[src/rtl/uio_tx_pkg.sv]
// -----------------------------------------------------------------------------
// uio_tx_pkg
// Shared types and constants for the uio_tx serial transmitter.
//   - uio_tx_state_e  : frame state machine encoding
//   - UIO_TX_DATA_BITS: number of data bits per frame
//   - UIO_TX_LINE_IDLE: serial line level when nothing is being sent
// Optional feature macro: UIO_TX_PARITY_EN (adds the even-parity helper).
// -----------------------------------------------------------------------------
package uio_tx_pkg;

    typedef enum logic [2:0] {
        ST_IDLE   = 3'd0,
        ST_START  = 3'd1,
        ST_DATA   = 3'd2,
        ST_PARITY = 3'd3,
        ST_STOP   = 3'd4
    } uio_tx_state_e;

    localparam int unsigned UIO_TX_DATA_BITS = 8;
    localparam logic        UIO_TX_LINE_IDLE = 1'b1;

`ifdef UIO_TX_PARITY_EN
    // Even parity: the parity bit makes the total count of ones even.
    function automatic logic even_parity(input logic [UIO_TX_DATA_BITS-1:0] data);
        return ^data;
    endfunction
`endif

endpackage : uio_tx_pkg

[src/rtl/uio_tx_if.sv]
// -----------------------------------------------------------------------------
// uio_tx_if
// Byte handshake between the project core (master) and the transmitter (slave).
//   tx_data  [7:0] : byte to send, sampled on accept
//   tx_valid       : core has a byte on tx_data
//   tx_ready       : transmitter accepts a byte this cycle
// -----------------------------------------------------------------------------
interface uio_tx_if;

    logic [7:0] tx_data;
    logic       tx_valid;
    logic       tx_ready;

    modport master (
        output tx_data,
        output tx_valid,
        input  tx_ready
    );

    modport slave (
        input  tx_data,
        input  tx_valid,
        output tx_ready
    );

endinterface : uio_tx_if

[src/rtl/uio_tx_baud.sv]
// -----------------------------------------------------------------------------
// uio_tx_baud
// Bit-time generator. Counts 0..CLKS_PER_BIT-1 and raises bit_done for the one
// cycle in which the count sits at terminal count; the count then wraps to 0.
//   clk      : design clock
//   rst      : synchronous active-high reset
//   clear    : hold the count at 0 (asserted while the transmitter is idle, so
//              every frame starts its first bit-time from a zero count)
//   bit_done : one-cycle strobe at terminal count
// -----------------------------------------------------------------------------
module uio_tx_baud #(
    parameter int unsigned CLKS_PER_BIT = 16
) (
    input  logic clk,
    input  logic rst,
    input  logic clear,
    output logic bit_done
);

    localparam int unsigned         CNT_W    = $clog2(CLKS_PER_BIT);
    localparam logic [CNT_W-1:0]    TERMINAL = CNT_W'(CLKS_PER_BIT - 1);

    logic [CNT_W-1:0] count_q;
    logic [CNT_W-1:0] count_d;

    // Next count: clear wins, terminal count wraps, otherwise increment.
    always_comb begin
        count_d = count_q;
        if (clear) begin
            count_d = {CNT_W{1'b0}};
        end else if (count_q == TERMINAL) begin
            count_d = {CNT_W{1'b0}};
        end else begin
            count_d = count_q + CNT_W'(1);
        end
    end

    // Cycle counter register.
    always_ff @(posedge clk) begin
        if (rst) begin
            count_q <= {CNT_W{1'b0}};
        end else begin
            count_q <= count_d;
        end
    end

    assign bit_done = (count_q == TERMINAL);

endmodule : uio_tx_baud

[src/rtl/uio_tx.sv]
// -----------------------------------------------------------------------------
// uio_tx
// UART-style byte transmitter for the uio pins: start bit (0), 8 data bits
// LSB first, optional even-parity bit, stop bit (1). Line idles high.
//   clk     : design clock (rising edge)
//   rst     : synchronous active-high reset; abandons any frame in progress
//   tx_if   : slave side of the byte handshake (tx_data/tx_valid/tx_ready)
//   tx_out  : registered serial line, drives uio_out[0]
//   tx_oe   : output enable for uio_oe[0], high whenever rst is low
//   busy    : a frame is in progress
// Optional feature macro: UIO_TX_PARITY_EN (inserts the parity bit-time).
// -----------------------------------------------------------------------------
module uio_tx
    import uio_tx_pkg::*;
#(
    parameter int unsigned CLKS_PER_BIT = 16
) (
    input  logic     clk,
    input  logic     rst,
    uio_tx_if.slave  tx_if,
    output logic     tx_out,
    output logic     tx_oe,
    output logic     busy
);

    localparam logic [2:0] LAST_BIT = 3'(UIO_TX_DATA_BITS - 1);

    uio_tx_state_e               state_q;
    uio_tx_state_e               state_d;
    logic [UIO_TX_DATA_BITS-1:0] shift_q;
    logic [UIO_TX_DATA_BITS-1:0] shift_d;
    logic [2:0]                  bit_cnt_q;
    logic [2:0]                  bit_cnt_d;
    logic                        tx_out_q;
    logic                        tx_out_d;
`ifdef UIO_TX_PARITY_EN
    logic                        parity_q;
    logic                        parity_d;
`endif
    logic                        accept_s;
    logic                        bit_done_s;
    logic                        idle_s;

    assign idle_s         = (state_q == ST_IDLE);
    assign tx_if.tx_ready = idle_s && !rst;
    assign accept_s       = tx_if.tx_valid && tx_if.tx_ready;
    assign busy           = !idle_s;
    assign tx_oe          = !rst;
    assign tx_out         = tx_out_q;

    uio_tx_baud #(
        .CLKS_PER_BIT (CLKS_PER_BIT)
    ) u_baud (
        .clk      (clk),
        .rst      (rst),
        .clear    (idle_s),
        .bit_done (bit_done_s)
    );

    // Frame sequencing, shift register and bit counter next-state.
    always_comb begin
        state_d   = state_q;
        shift_d   = shift_q;
        bit_cnt_d = bit_cnt_q;
`ifdef UIO_TX_PARITY_EN
        parity_d  = parity_q;
`endif
        case (state_q)
            ST_IDLE: begin
                if (accept_s) begin
                    state_d   = ST_START;
                    shift_d   = tx_if.tx_data;
                    bit_cnt_d = 3'd0;
`ifdef UIO_TX_PARITY_EN
                    parity_d  = even_parity(tx_if.tx_data);
`endif
                end else begin
                    state_d = ST_IDLE;
                end
            end
            ST_START: begin
                if (bit_done_s) begin
                    state_d = ST_DATA;
                end else begin
                    state_d = ST_START;
                end
            end
            ST_DATA: begin
                if (bit_done_s) begin
                    if (bit_cnt_q == LAST_BIT) begin
                        bit_cnt_d = 3'd0;
`ifdef UIO_TX_PARITY_EN
                        state_d   = ST_PARITY;
`else
                        state_d   = ST_STOP;
`endif
                    end else begin
                        bit_cnt_d = bit_cnt_q + 3'd1;
                        shift_d   = {1'b0, shift_q[UIO_TX_DATA_BITS-1:1]};
                    end
                end else begin
                    state_d = ST_DATA;
                end
            end
`ifdef UIO_TX_PARITY_EN
            ST_PARITY: begin
                if (bit_done_s) begin
                    state_d = ST_STOP;
                end else begin
                    state_d = ST_PARITY;
                end
            end
`endif
            ST_STOP: begin
                if (bit_done_s) begin
                    state_d = ST_IDLE;
                end else begin
                    state_d = ST_STOP;
                end
            end
            default: begin
                state_d = ST_IDLE;
            end
        endcase
    end

    // Line level is derived from the upcoming state so the registered output
    // shows the start bit in the very first cycle after the accept edge.
    always_comb begin
        tx_out_d = UIO_TX_LINE_IDLE;
        case (state_d)
            ST_IDLE:   tx_out_d = UIO_TX_LINE_IDLE;
            ST_START:  tx_out_d = 1'b0;
            ST_DATA:   tx_out_d = shift_d[0];
`ifdef UIO_TX_PARITY_EN
            ST_PARITY: tx_out_d = parity_d;
`endif
            ST_STOP:   tx_out_d = 1'b1;
            default:   tx_out_d = UIO_TX_LINE_IDLE;
        endcase
    end

    // State, datapath and output registers.
    always_ff @(posedge clk) begin
        if (rst) begin
            state_q   <= ST_IDLE;
            shift_q   <= {UIO_TX_DATA_BITS{1'b0}};
            bit_cnt_q <= 3'd0;
            tx_out_q  <= UIO_TX_LINE_IDLE;
`ifdef UIO_TX_PARITY_EN
            parity_q  <= 1'b0;
`endif
        end else begin
            state_q   <= state_d;
            shift_q   <= shift_d;
            bit_cnt_q <= bit_cnt_d;
            tx_out_q  <= tx_out_d;
`ifdef UIO_TX_PARITY_EN
            parity_q  <= parity_d;
`endif
        end
    end

endmodule : uio_tx

[src/flat_wrapper.sv]
// flat-port wrapper written by rule: the top's interface ports become plain ports
module uio_tx_flat import uio_tx_pkg::*;
#(
    parameter int unsigned CLKS_PER_BIT = 16
)
  (clk, rst, tx_out, tx_oe, busy, tx_if_tx_data, tx_if_tx_valid, tx_if_tx_ready);
  uio_tx_if tx_if_i ();
  input  logic clk;
  input  logic rst;
  output logic tx_out;
  output logic tx_oe;
  output logic busy;
  input wire logic [$bits(tx_if_i.tx_data)-1:0] tx_if_tx_data;
  input wire logic [$bits(tx_if_i.tx_valid)-1:0] tx_if_tx_valid;
  output wire logic [$bits(tx_if_i.tx_ready)-1:0] tx_if_tx_ready;
  assign tx_if_i.tx_data = tx_if_tx_data;
  assign tx_if_i.tx_valid = tx_if_tx_valid;
  assign tx_if_tx_ready = tx_if_i.tx_ready;
  uio_tx #(.CLKS_PER_BIT(CLKS_PER_BIT)) u_core (.clk(clk), .rst(rst), .tx_if(tx_if_i), .tx_out(tx_out), .tx_oe(tx_oe), .busy(busy));
endmodule
[config.mk]
export PLATFORM = ihp-sg13g2
export DESIGN_NAME = uio_tx_flat
export DESIGN_NICKNAME = d
export VERILOG_FILES = /design/src/rtl/uio_tx_pkg.sv /design/src/rtl/uio_tx_if.sv /design/src/rtl/uio_tx_baud.sv /design/src/rtl/uio_tx.sv /design/src/flat_wrapper.sv
export SDC_FILE = /design/constraint.sdc
export NUM_CORES = 1
export LEC_CHECK = 0
export BUFFER_PORTS_ARGS = -buffer_cell sg13g2_buf_2
export CORE_MARGIN = 25
export CORE_UTILIZATION = 40
export CTS_CLUSTER_DIAMETER = 50
export CTS_CLUSTER_SIZE = 7
export DETAILED_ROUTE_END_ITERATION = 16
export REMOVE_ABC_BUFFERS = 1
export SLEW_MARGIN = 40
export SYNTH_ARGS = -nofsm -noshare
export SYNTH_HDL_FRONTEND = slang
export SYNTH_SLANG_ARGS = --single-unit
[constraint.sdc]
create_clock -name clk -period 1 [get_ports clk]
set_input_delay 0.15 -clock clk [delete_from_list [all_inputs] [get_ports clk]]
set_output_delay 0.15 -clock clk [all_outputs]
set_load 0.005 [all_outputs]
==> results.ini, run 1 <==
[timing]
timing.slew.headroom_pct=92.4
final_critical_delay_including_setup_and_external_delays_ns=1.07
fmax_mhz=938
final_critical_path_setup_slack_ns=-0.0660
final_hold_viol_count=0
timing.final.crit_share_pct=107
max_slew.worst_pin.slew_ns=0.190
fanout_violations=0
timing.clock.skew_ns=0.00381
report.final.setup_viol=9
rsz_0062_raised_after_global_routing=yes
report.final.slew_viol_count=0

[floorplanning]
num_rows=16
die_area_sq_um=13200
floorplan.die.width_um=115
pin_count=15
tapcell.inserted=0
core_area_sq_um=3890
chipHeight_um=115
initial_utilization_pct=43.4

[worst_setup_path]
worstPathArrival_ns=1.13
critical_path.most_common_cell=sg13g2_buf_2
cp_data_required_time_ns=1.07
critPathLaunchType=register
critPathCaptureType=register
reg2regPathDepth=6
slowest_stage=sg13g2_dfrbpq_1
timing.critical_path.slowest_cell_delay_ns=0.20
crit_path_cells=nand4_1 > buf_2 > nor4_2 > buf_2 > a22oi_1 > a21oi_1
timing.critical_path.fanout_max=4
path_class=register to register

[yosys]
synth_top_area_cell=sg13g2_dfrbpq_1
yosys_warn_count=1
dominantRegCellSynth=sg13g2_dfrbpq_1
yosys.area_share.xor_xnor_pct=3.44
netlist_area_sq_um=1690
share_of_synthesized_area_occupied_by_flip_flops_and_latches_pct=55.2
yosysUniqueCellTypes=26
synthesis.area_per_instance_sq_um=16.9
synth_compound_area_share_pct=13.3
most_frequent_cell_after_synthesis=sg13g2_dfrbpq_1
synthDominantCellAreaShare_pct=55.2
synth_simple_gate_area_share_pct=24.1
synthesis.instances=100
postSynthRegisterBits=19
synth_comb_area_leader=simple AND/OR/NAND/NOR gates
synth_commonest_cells=sg13g2_dfrbpq_1, sg13g2_a21oi_1, sg13g2_nand2_1
netlist_top_cells_area=sg13g2_dfrbpq_1, sg13g2_a21oi_1, sg13g2_a22oi_1
synth.area.mux_share_pct=0

[layout]
final_layout_size_suffix_gt1_share_pct=23.9
insertedDiodeCount=0
area_growth_syn_to_layout_pct=28.6
finalNonFillerCells=155
nets=167
layout.cell_area.non_filler_sq_um=2170
fin_util_pct=55.8

[clock_tree]
max-clock-path-buffers=2
clock_latency_ns=0.19
tritoncts.num_buffers=5
cts_max_level=2
numClockSinks=19
cts_tree=done
root_buffer=sg13g2_buf_2
clk_transition_reported_paths_ns=0.06

[drt]
route.detailed.vias_per_inst=5.19
wire_length_on_metal2_mm=1.56
drt_pass1_iterations=4
detail_route.iter0.violations=42
detail_route.drc_violations=0
metal4WireLength_um=36
dr_wl_metal3_mm=1.35
drt_wl_total_mm=2.96
avgRoutedWirePerCell_um=19.1
dr_total_vias=804
antenna_violating_nets_post_route=0

[worst_hold_path]
min_path_cells=3
hold_path.class=primary input to register

[power]
ir_worst_vdd_v=0.00276
powerDensity_nw_per_um2=659
p_total_mw=1.43
power.static_leakage_nw=113

[grt]
first_pass_grt_wire_length_mm=4.77
grt_remaining_overflow=0
track_usage_pct=3.41
maximum_number_of_pins_on_one_net_before_global_route_repair=9
grt_pass1_vias=880
initial_antenna_violation_count=0

[status]
failed_checks=setup timing
outcome=finished with violations

[placed_design]
port-buffer-count=14
dp_hpwl_mm=2.30
place_inst=147
gp_routability_congestion=0.467
placed_cell_area_sq_um=2050

[flow_run]
timing.max_cap.violations=0

## metal layers
| metal | vias to the layer above | GRT usage (%) | part of all wire [%] |
|---|---|---|---|
| Metal4 | 2 | 0 | 1.2 |
| Metal2 | 346 | 8.08 | 53 |
| Metal3 | 5 | 5.82 | 46 |
| Metal1 | 451 | - | - |
| Metal5 | - | 0 | 0.47 |
## power by group
group	switching [mW]	internal, mW
Combinational	0.0564	0.0486
Sequential	0.00869	1.06
Clock	0.159	0.102
Total	0.224	1.21
## placed cells by master, fill, tap and decap left out, drive strengths merged, types with 2 or more instances in the layout
| master | Yosys | routed |
|---|---|---|
| nor3 | 4 | 4 |
| a22oi | 7 | 7 |
| inv | 4 | 5 |
| tiehi | 1 | 19 |
| nor2b | 4 | 4 |
| xor2 | 3 | 3 |
| nor4 | 3 | 3 |
| and2 | 2 | 2 |
| dfrbpq | 19 | 19 |
| o21ai | 3 | 3 |
| nand3 | 6 | 6 |
| nor2 | 9 | 9 |
| nand2 | 10 | 10 |
| nand2b | 3 | 3 |
| buf | 4 | 40 |
| a21oi | 12 | 12 |
## sequential cells by signal (all words and copies together), names as in the netlist
signal,cells
u_core.bit_cnt_q,3
u_core.shift_q,8
u_core.u_baud.count_q,4
u_core.tx_out,1
u_core.state_q,3
## critical path, delay by kind of cell, from the launching register on
family                 cells  cell delay [ns]
AND/OR/NAND/NOR            2             0.32
AO/OA/AOI/OAI              2             0.15
buffers and inverters      2             0.28
flip-flops                 1             0.20
## worst paths after layout
check | start | slack [ns] | to
worst max-delay path | u_core.u_baud.count_q[2] | -0.07 | u_core.shift_q[6]
worst min-delay path | tx_if_tx_data[7] | 0.13 | u_core.shift_q[7]
worst max register to register | u_core.u_baud.count_q[2] | -0.07 | u_core.shift_q[6]
worst min register to register | u_core.shift_q[0] | 0.30 | u_core.shift_q[0]
## cell type report
class	instances	area (sq um)
Clock inverter	1	5.44
Inverter	4	21.8
Fill cell	232	1720
Multi-Input combinational cell	72	729
Tie cell	19	138
Clock buffer	5	45.4
Timing Repair Buffer	35	294
Sequential cell	19	936
## cell families (layout without fill, tap and decap cells)
family | count (synthesis) | in the layout
flops | 19 | 19
simple gates | 45 | 45
buf+inv | 8 | 45
other cells | 1 | 19
xor+xnor | 4 | 4
compound gates | 23 | 23
## repair_timing
action / 4_1_cts / 5_1_grt
setup buffers: 0 / 3
endpoints found under the hold margin: 0 / 0
pin swaps: 2 / 7
endpoints found under the setup margin: 13 / 15
gates resized for setup: 4 / 10
hold buffers: 0 / 0
gates cloned: 0 / 0
## per-stage QoR
step	setup TNS [ns]	hold WS, ns	setup slack [ns]
6_report	-0.500	0.134	-0.0660
5_1_grt	-1.61	0.122	-0.165
4_1_cts	-0.416	0.135	-0.0497
3_5_place_dp	-0.883	0.293	-0.106
3_3_place_gp	-0.360	0.287	-0.0528
2_1_floorplan	-2.16	0.203	-0.233
Note: power is estimated with default switching activity, not from simulation.
==> run 2: changes to the inputs <==
--- a/config.mk
+++ b/config.mk
@@ -13,2 +13,3 @@
 export DETAILED_ROUTE_END_ITERATION = 16
+export PLACE_DENSITY_LB_ADDON = 0.2
 export REMOVE_ABC_BUFFERS = 1
--- a/constraint.sdc
+++ b/constraint.sdc
@@ -3,2 +3,2 @@
 set_output_delay 0.15 -clock clk [all_outputs]
-set_load 0.005 [all_outputs]
+set_load 0.1 [all_outputs]
==> run 2 against run 1 <==
  * The flow still finishes with violations (setup timing)
  * Largest power group unchanged
  * Utilization increased by 4.4 points
  * Clock skew increased by 0.0056 ns
  * Combinational power increased by 97%
  * Wire length increased by 9.1%
  * Maximum frequency decreased by 0.63%
  * Die area unchanged
  * First-iteration DRC count increased by 64%
==> results.ini, run 2 (synthesis gave the netlist of run 1 again) <==
[drt]
detail_route.drc_violations=0  ; unchanged
wire_length_on_metal2_mm=1.84  ; +18%
drt_pass1_iterations=4  ; unchanged
dr_total_vias=824  ; +2.5%
drt_wl_total_mm=3.23  ; +9.1%
metal4WireLength_um=24  ; -33%
antenna_violating_nets_post_route=0  ; unchanged
uppermost_layer_routed=Metal4
dr_wl_metal3_mm=1.36  ; +0.97%
avgRoutedWirePerCell_um=20.0  ; +5.0%
detail_route.iter0.violations=69  ; +64%
route.detailed.vias_per_inst=5.12  ; -1.3%

[floorplanning]
floorplan.die.width_um=115  ; unchanged
tapcell.inserted=0  ; unchanged
core_area_sq_um=3890  ; unchanged
initial_utilization_pct=43.4  ; unchanged
num_rows=16  ; unchanged
pin_count=15  ; unchanged
chipHeight_um=115  ; unchanged
die_area_sq_um=13200  ; unchanged

[timing]
hold_slack_ns=0.140  ; +0.00644 ns
timing.slew.headroom_pct=91.3  ; -1.2 points
report.final.slew_viol_count=0  ; unchanged
final_critical_delay_including_setup_and_external_delays_ns=1.07  ; +0.00679 ns
timing.clock.skew_ns=0.00942  ; +0.00561 ns
report.final.setup_viol=11  ; +2
max_slew.worst_pin.slew_ns=0.219  ; +0.0288 ns
fanout_violations=0  ; unchanged
timing.final.crit_share_pct=107  ; +0.68 points
setup-tns-final_ns=-0.414  ; +0.0862 ns
final_hold_viol_count=0  ; unchanged
final_critical_path_setup_slack_ns=-0.0728  ; -0.00679 ns
fmax_mhz=932  ; -0.63%
rsz_0062_raised_after_global_routing=yes

[layout]
final_layout_size_suffix_gt1_share_pct=27.3  ; +3.5 points
area_growth_syn_to_layout_pct=38.8
layout_common_cells=sg13g2_buf_2, sg13g2_tiehi, sg13g2_dfrbpq_1
n_fill_cell=216  ; -6.9%
layout.cells.most_common=sg13g2_buf_2
fin_util_pct=60.2  ; +4.4 points
insertedDiodeCount=0  ; unchanged
largest_register_ffs=8  ; unchanged
largest_registers=u_core.shift_q x8, u_core.u_baud.count_q x4
nets=173  ; +3.6%
registers.top_by_ff_count=u_core.shift_q

[clock_tree]
clk_transition_reported_paths_ns=0.05  ; about the same
clock_latency_ns=0.19  ; about the same
max-clock-path-buffers=2  ; unchanged
tritoncts.num_buffers=5  ; unchanged
cts_tree=done
numClockSinks=19  ; unchanged
root_buffer=sg13g2_buf_2
cts_max_level=2  ; unchanged

[worst_hold_path]
hold_path.class=primary input to register

[grt]
grt_remaining_overflow=0  ; unchanged
initial_antenna_violation_count=0  ; unchanged
maximum_number_of_pins_on_one_net_before_global_route_repair=9  ; unchanged
track_usage_pct=3.50  ; +0.088 points
first_pass_grt_wire_length_mm=4.93  ; +3.5%
grt_pass1_vias=842  ; -4.3%

[worst_setup_path]
critPathLaunchType=register
worstPathArrival_ns=1.15  ; +0.02 ns
cp_data_required_time_ns=1.07  ; about the same
critPathCaptureType=register
path_class=register to register
timing.critical_path.fanout_max=3  ; -1

[power]
power.static_leakage_nw=107  ; -5.3%
power.clock.fraction_pct=17.0  ; -1.3 points
ir_worst_vdd_v=0.00654  ; +140%
seq_power_share_pct=69.5  ; -4.9 points
p_sw_share_pct=18.6  ; +2.9 points
combPwrFrac_pct=13.5  ; +6.2 points
powerDensity_nw_per_um2=654  ; -0.84%
switching_power_mw=0.285  ; +27%
p_int_mw=1.25  ; +3.3%

[placed_design]
gp_routability_congestion=0.464  ; -0.54%
dp_hpwl_mm=2.46  ; +7.3%
port-buffer-count=14  ; unchanged

[flow_run]
timing.max_cap.violations=0  ; unchanged

[status]
outcome=finished with violations
failed_checks=setup timing

## run 2: final timing paths
path,startpoint,endpoint,slack [ns],cells past startpoint
setup reg to reg,u_core.u_baud.count_q[0],u_core.bit_cnt_q[1],-0.07,8
hold / removal,tx_if_tx_data[7],u_core.shift_q[7],0.14,3
hold reg to reg,u_core.shift_q[0],u_core.shift_q[0],0.31,2
setup / recovery,u_core.u_baud.count_q[0],u_core.bit_cnt_q[1],-0.07,8
## run 2: metal layers
metal   GRT usage (%)  vias up
Metal3           5.79        6
Metal5              0        -
Metal1              -      466
Metal4              0        0
Metal2           8.52      352
## run 2: critical path, cell delays in order (launching register included)
cell,delay (ns)
sg13g2_dfrbpq_1,0.20
sg13g2_nand4_1,0.12
sg13g2_buf_4,0.10
sg13g2_buf_1,0.07
sg13g2_nor3_2,0.11
sg13g2_buf_2,0.12
sg13g2_nor2_2,0.04
sg13g2_o21ai_1,0.11
sg13g2_a21oi_1,0.08
## run 2: timing repair
item                       4_1_cts  5_1_grt
cloned                           0        0
gates resized for setup          7       19
pin swaps                        4        9
setup endpoints to repair       13       16
hold buffers                     0        0
setup buffers                    2        4
## run 2: area by class of cell
| class | instances | area [sq um] | share of cell area [%] |
|---|---|---|---|
| Timing Repair Buffer | 41 | 454 | 19.4 |
| Clock buffer | 5 | 45.4 | 1.94 |
| Inverter | 4 | 21.8 | 0.930 |
| Multi-Input combinational cell | 72 | 744 | 31.8 |
| Tie cell | 19 | 138 | 5.89 |
| Sequential cell | 19 | 934 | 39.9 |
| Clock inverter | 1 | 5.44 | 0.232 |
## run 2: through the flow
| step | setup slack, ns | instances | area (sq um) | power, mW |
|---|---|---|---|---|
| 3_3_place_gp | -0.0454 | 149 | 2110 | 1.25 |
| 3_5_place_dp | -0.0752 | 149 | 2110 | 1.25 |
| 5_1_grt | -0.173 | 161 | 2340 | 1.58 |
| 4_1_cts | -0.0413 | 157 | 2210 | 1.51 |
| 2_1_floorplan | -1.37 | 114 | 1780 | 1.18 |
| 6_report | -0.0728 | 161 | 2340 | 1.53 |
## run 2: power groups by stage
stage / combinational, mW / sequential [mW] / clock [mW]
6_report: 0.207 / 1.06 / 0.260
5_1_grt: 0.222 / 1.06 / 0.298
4_1_cts: 0.180 / 1.06 / 0.267
3_5_place_dp: 0.171 / 1.08 / 0
3_3_place_gp: 0.169 / 1.08 / 0
2_1_floorplan: 0.0837 / 1.09 / 0
==> run 3: changes to the inputs <==
- SYNTH_HIERARCHICAL: not set -> 1
==> run 3 against run 2 <==
  * The flow still finishes with violations (setup timing)
  * First-iteration DRC count increased by 12%
  * Final area grew 11%
  * Wire length up 19%
  * Setup slack lost 0.027 ns
  * Area after synthesis is 14% higher
  * Highest routed layer unchanged
==> results.ini, run 3 <==
[layout]
layout.cell_area.non_filler_sq_um=2600  ; +11%
final_layout_size_suffix_gt1_share_pct=24.7  ; -2.6 points
registers.top_by_ff_count=u_core/shift_q
layout_common_cells=sg13g2_buf_1, sg13g2_buf_2, sg13g2_tiehi
largest_register_ffs=8  ; unchanged
nets=198  ; +14%
fin_util_pct=58.9  ; -1.3 points
finalNonFillerCells=186  ; +16%
largest_registers=u_core/shift_q x8, u_core/u_baud/count_q x4
layout.cells.most_common=sg13g2_buf_1
insertedDiodeCount=0  ; unchanged
area_growth_syn_to_layout_pct=35.2

[clock_tree]
clock_latency_ns=0.19  ; about the same
tritoncts.num_buffers=5  ; unchanged
root_buffer=sg13g2_buf_2
cts_tree=done
cts_max_level=2  ; unchanged
numClockSinks=19  ; unchanged
max-clock-path-buffers=2  ; unchanged
clk_transition_reported_paths_ns=0.06  ; about the same
ctsHoldBuffers=0  ; unchanged

[drt]
uppermost_layer_routed=Metal4
avgRoutedWirePerCell_um=20.7  ; +3.4%
drt_wl_total_mm=3.86  ; +19%
antenna_violating_nets_post_route=0  ; unchanged
detail_route.iter0.violations=77  ; +12%
dr_total_vias=1013  ; +23%
wire_length_on_metal2_mm=2.13  ; +16%
drt_pass1_iterations=4  ; unchanged
metal4WireLength_um=160  ; +570%
dr_wl_metal3_mm=1.56  ; +15%
route.detailed.vias_per_inst=5.45  ; +6.4%
detail_route.drc_violations=0  ; unchanged

[timing]
hold_slack_ns=0.163  ; +0.0228 ns
setup-tns-final_ns=-0.701  ; -0.287 ns
fanout_violations=0  ; unchanged
max_slew.worst_pin.slew_ns=0.215  ; -0.00352 ns
final_critical_path_setup_slack_ns=-0.0994  ; -0.0266 ns
report.final.setup_viol=13  ; +2
fmax_mhz=910  ; -2.4%
timing.final.crit_share_pct=110  ; +2.7 points
timing.clock.skew_ns=0.00454  ; -0.00488 ns
final_hold_viol_count=0  ; unchanged
final_critical_delay_including_setup_and_external_delays_ns=1.10  ; +0.0266 ns
timing.slew.headroom_pct=91.4  ; +0.14 points
report.final.slew_viol_count=0  ; unchanged
rsz_0062_raised_after_global_routing=yes

[worst_setup_path]
worstPathArrival_ns=1.17  ; +0.02 ns
cp_data_required_time_ns=1.07  ; about the same
timing.critical_path.slowest_cell_delay_ns=0.20  ; about the same
critical_path.most_common_cell=sg13g2_nor2_2
critPathCaptureType=register
slowest_stage=sg13g2_dfrbpq_1
crit_path_cells=nand3_1 > nor2_2 > nand2_2 > buf_2 > nor2_2 > buf_8 > nand2b_1 > a221oi_1 > nor3_2
timing.critical_path.fanout_max=7  ; +4
path_class=register to register
critPathLaunchType=register
r2r_slack_ns=-0.1  ; -0.03 ns

[yosys]
synth_top_area_cell=sg13g2_dfrbpq_1
synth_simple_gate_area_share_pct=27.1  ; +3.0 points
dominantRegCellSynth=sg13g2_dfrbpq_1
synth_compound_area_share_pct=13.0  ; -0.29 points
netlist_area_sq_um=1920  ; +14%
synthesis.area_per_instance_sq_um=16.1  ; -4.3%
synth.area.mux_share_pct=0.944  ; +0.94 points
most_frequent_cell_after_synthesis=sg13g2_dfrbpq_1
yosys_warn_count=5  ; +4
synthesis.instances=119  ; +19%
postSynthRegisterBits=19  ; unchanged
synth_commonest_cells=sg13g2_dfrbpq_1, sg13g2_nor2_1, sg13g2_nor3_1
yosysUniqueCellTypes=27  ; +3.8%
synthDominantCellAreaShare_pct=48.4  ; -6.7 points
yosys.area_share.xor_xnor_pct=3.02  ; -0.42 points
netlist_top_cells_area=sg13g2_dfrbpq_1, sg13g2_nor2_1, sg13g2_nor3_1
share_of_synthesized_area_occupied_by_flip_flops_and_latches_pct=48.4  ; -6.7 points
synth_comb_area_leader=simple AND/OR/NAND/NOR gates

[floorplanning]
tapcell.inserted=0  ; unchanged
chipHeight_um=119  ; +3.8%
core_area_sq_um=4410  ; +13%
die_area_sq_um=14200  ; +7.7%
num_rows=17  ; +1
initial_utilization_pct=43.6  ; +0.19 points
pin_count=15  ; unchanged
floorplan.die.width_um=119  ; +3.8%

[power]
p_total_mw=1.52  ; -0.55%
switching_power_mw=0.281  ; -1.5%
powerDensity_nw_per_um2=586  ; -10%
power.static_leakage_nw=126  ; +17%
ir_worst_vdd_v=0.00380  ; -42%
power.clock.fraction_pct=17.2  ; +0.2 points
combPwrFrac_pct=13.2  ; -0.3 points
p_int_mw=1.24  ; -0.34%
seq_power_share_pct=69.5  ; about the same
p_sw_share_pct=18.4  ; -0.18 points

[flow_run]
timing.max_cap.violations=0  ; unchanged

[worst_hold_path]
hold_path.class=primary input to register

[placed_design]
placed_cell_area_sq_um=2380  ; +13%
place_inst=174  ; +17%
pre_cts_ws_ns=-0.144  ; -0.0685 ns
port-buffer-count=14  ; unchanged
dp_hpwl_mm=2.98  ; +21%
gp_routability_congestion=0.481  ; +3.7%

[status]
failed_checks=setup timing
outcome=finished with violations

[grt]
track_usage_pct=4.05  ; +0.55 points
grt_pass1_vias=1024  ; +22%
initial_antenna_violation_count=0  ; unchanged
first_pass_grt_wire_length_mm=6.19  ; +26%
grt_remaining_overflow=0  ; unchanged
maximum_number_of_pins_on_one_net_before_global_route_repair=9  ; unchanged

==> run 3: kinds of logic (layout without fill, tap and decap cells) <==
| logic type | after synthesis | in the layout |
|---|---|---|
| flip-flops | 19 | 19 |
| XOR/XNOR | 4 | 4 |
| multiplexers | 1 | 1 |
| AND/OR/NAND/NOR | 58 | 58 |
| AO/OA/AOI/OAI | 23 | 23 |
| buffers and inverters | 12 | 62 |
| other | 2 | 19 |
==> run 3: final timing paths <==
path              depth (start not counted)                startpoint                 to
setup / recovery                          9  u_core/u_baud/count_q[1]  u_core/shift_q[6]
hold / removal                            3          tx_if_tx_data[7]  u_core/shift_q[7]
setup reg to reg                          9  u_core/u_baud/count_q[1]  u_core/shift_q[6]
hold reg to reg                           2         u_core/shift_q[2]  u_core/shift_q[2]
==> run 3: repair_timing <==
action,4_1_cts,5_1_grt
pin swaps,20,17
resized for setup,15,9
cloned,0,0
setup buffers,5,3
endpoints found under the setup margin,15,16
==> run 3: area by class of cell <==
type,count,area (sq um)
repair buffers,48,543
inverters,8,47.2
tie cells,19,138
clock inverters,1,5.44
flip-flops and latches,19,936
fillers,262,1810
multi-input cells,86,884
clock buffers,5,45.4
==> run 3: routing by layer <==
layer	track usage [%]	vias up
Metal1	-	544
Metal2	10.3	443
Metal3	6.30	26
Metal4	0.0992	0
Metal5	0	-
==> run 3: worst max-delay path: cells and delay by family, from the launching register on <==
family | cells | cell delay (ns)
compound gates | 1 | 0.15
buf+inv | 2 | 0.18
flops | 1 | 0.20
simple gates | 6 | 0.45
==> run 3: power groups by stage <==
stage               sequential (mW)  combinational, mW  clock, mW
floorplan                      1.08             0.0914          0
global placement               1.07              0.173          0
finish                         1.06              0.202      0.262
global route                   1.06              0.218      0.313
CTS                            1.06              0.188      0.276
detailed placement             1.07              0.175          0
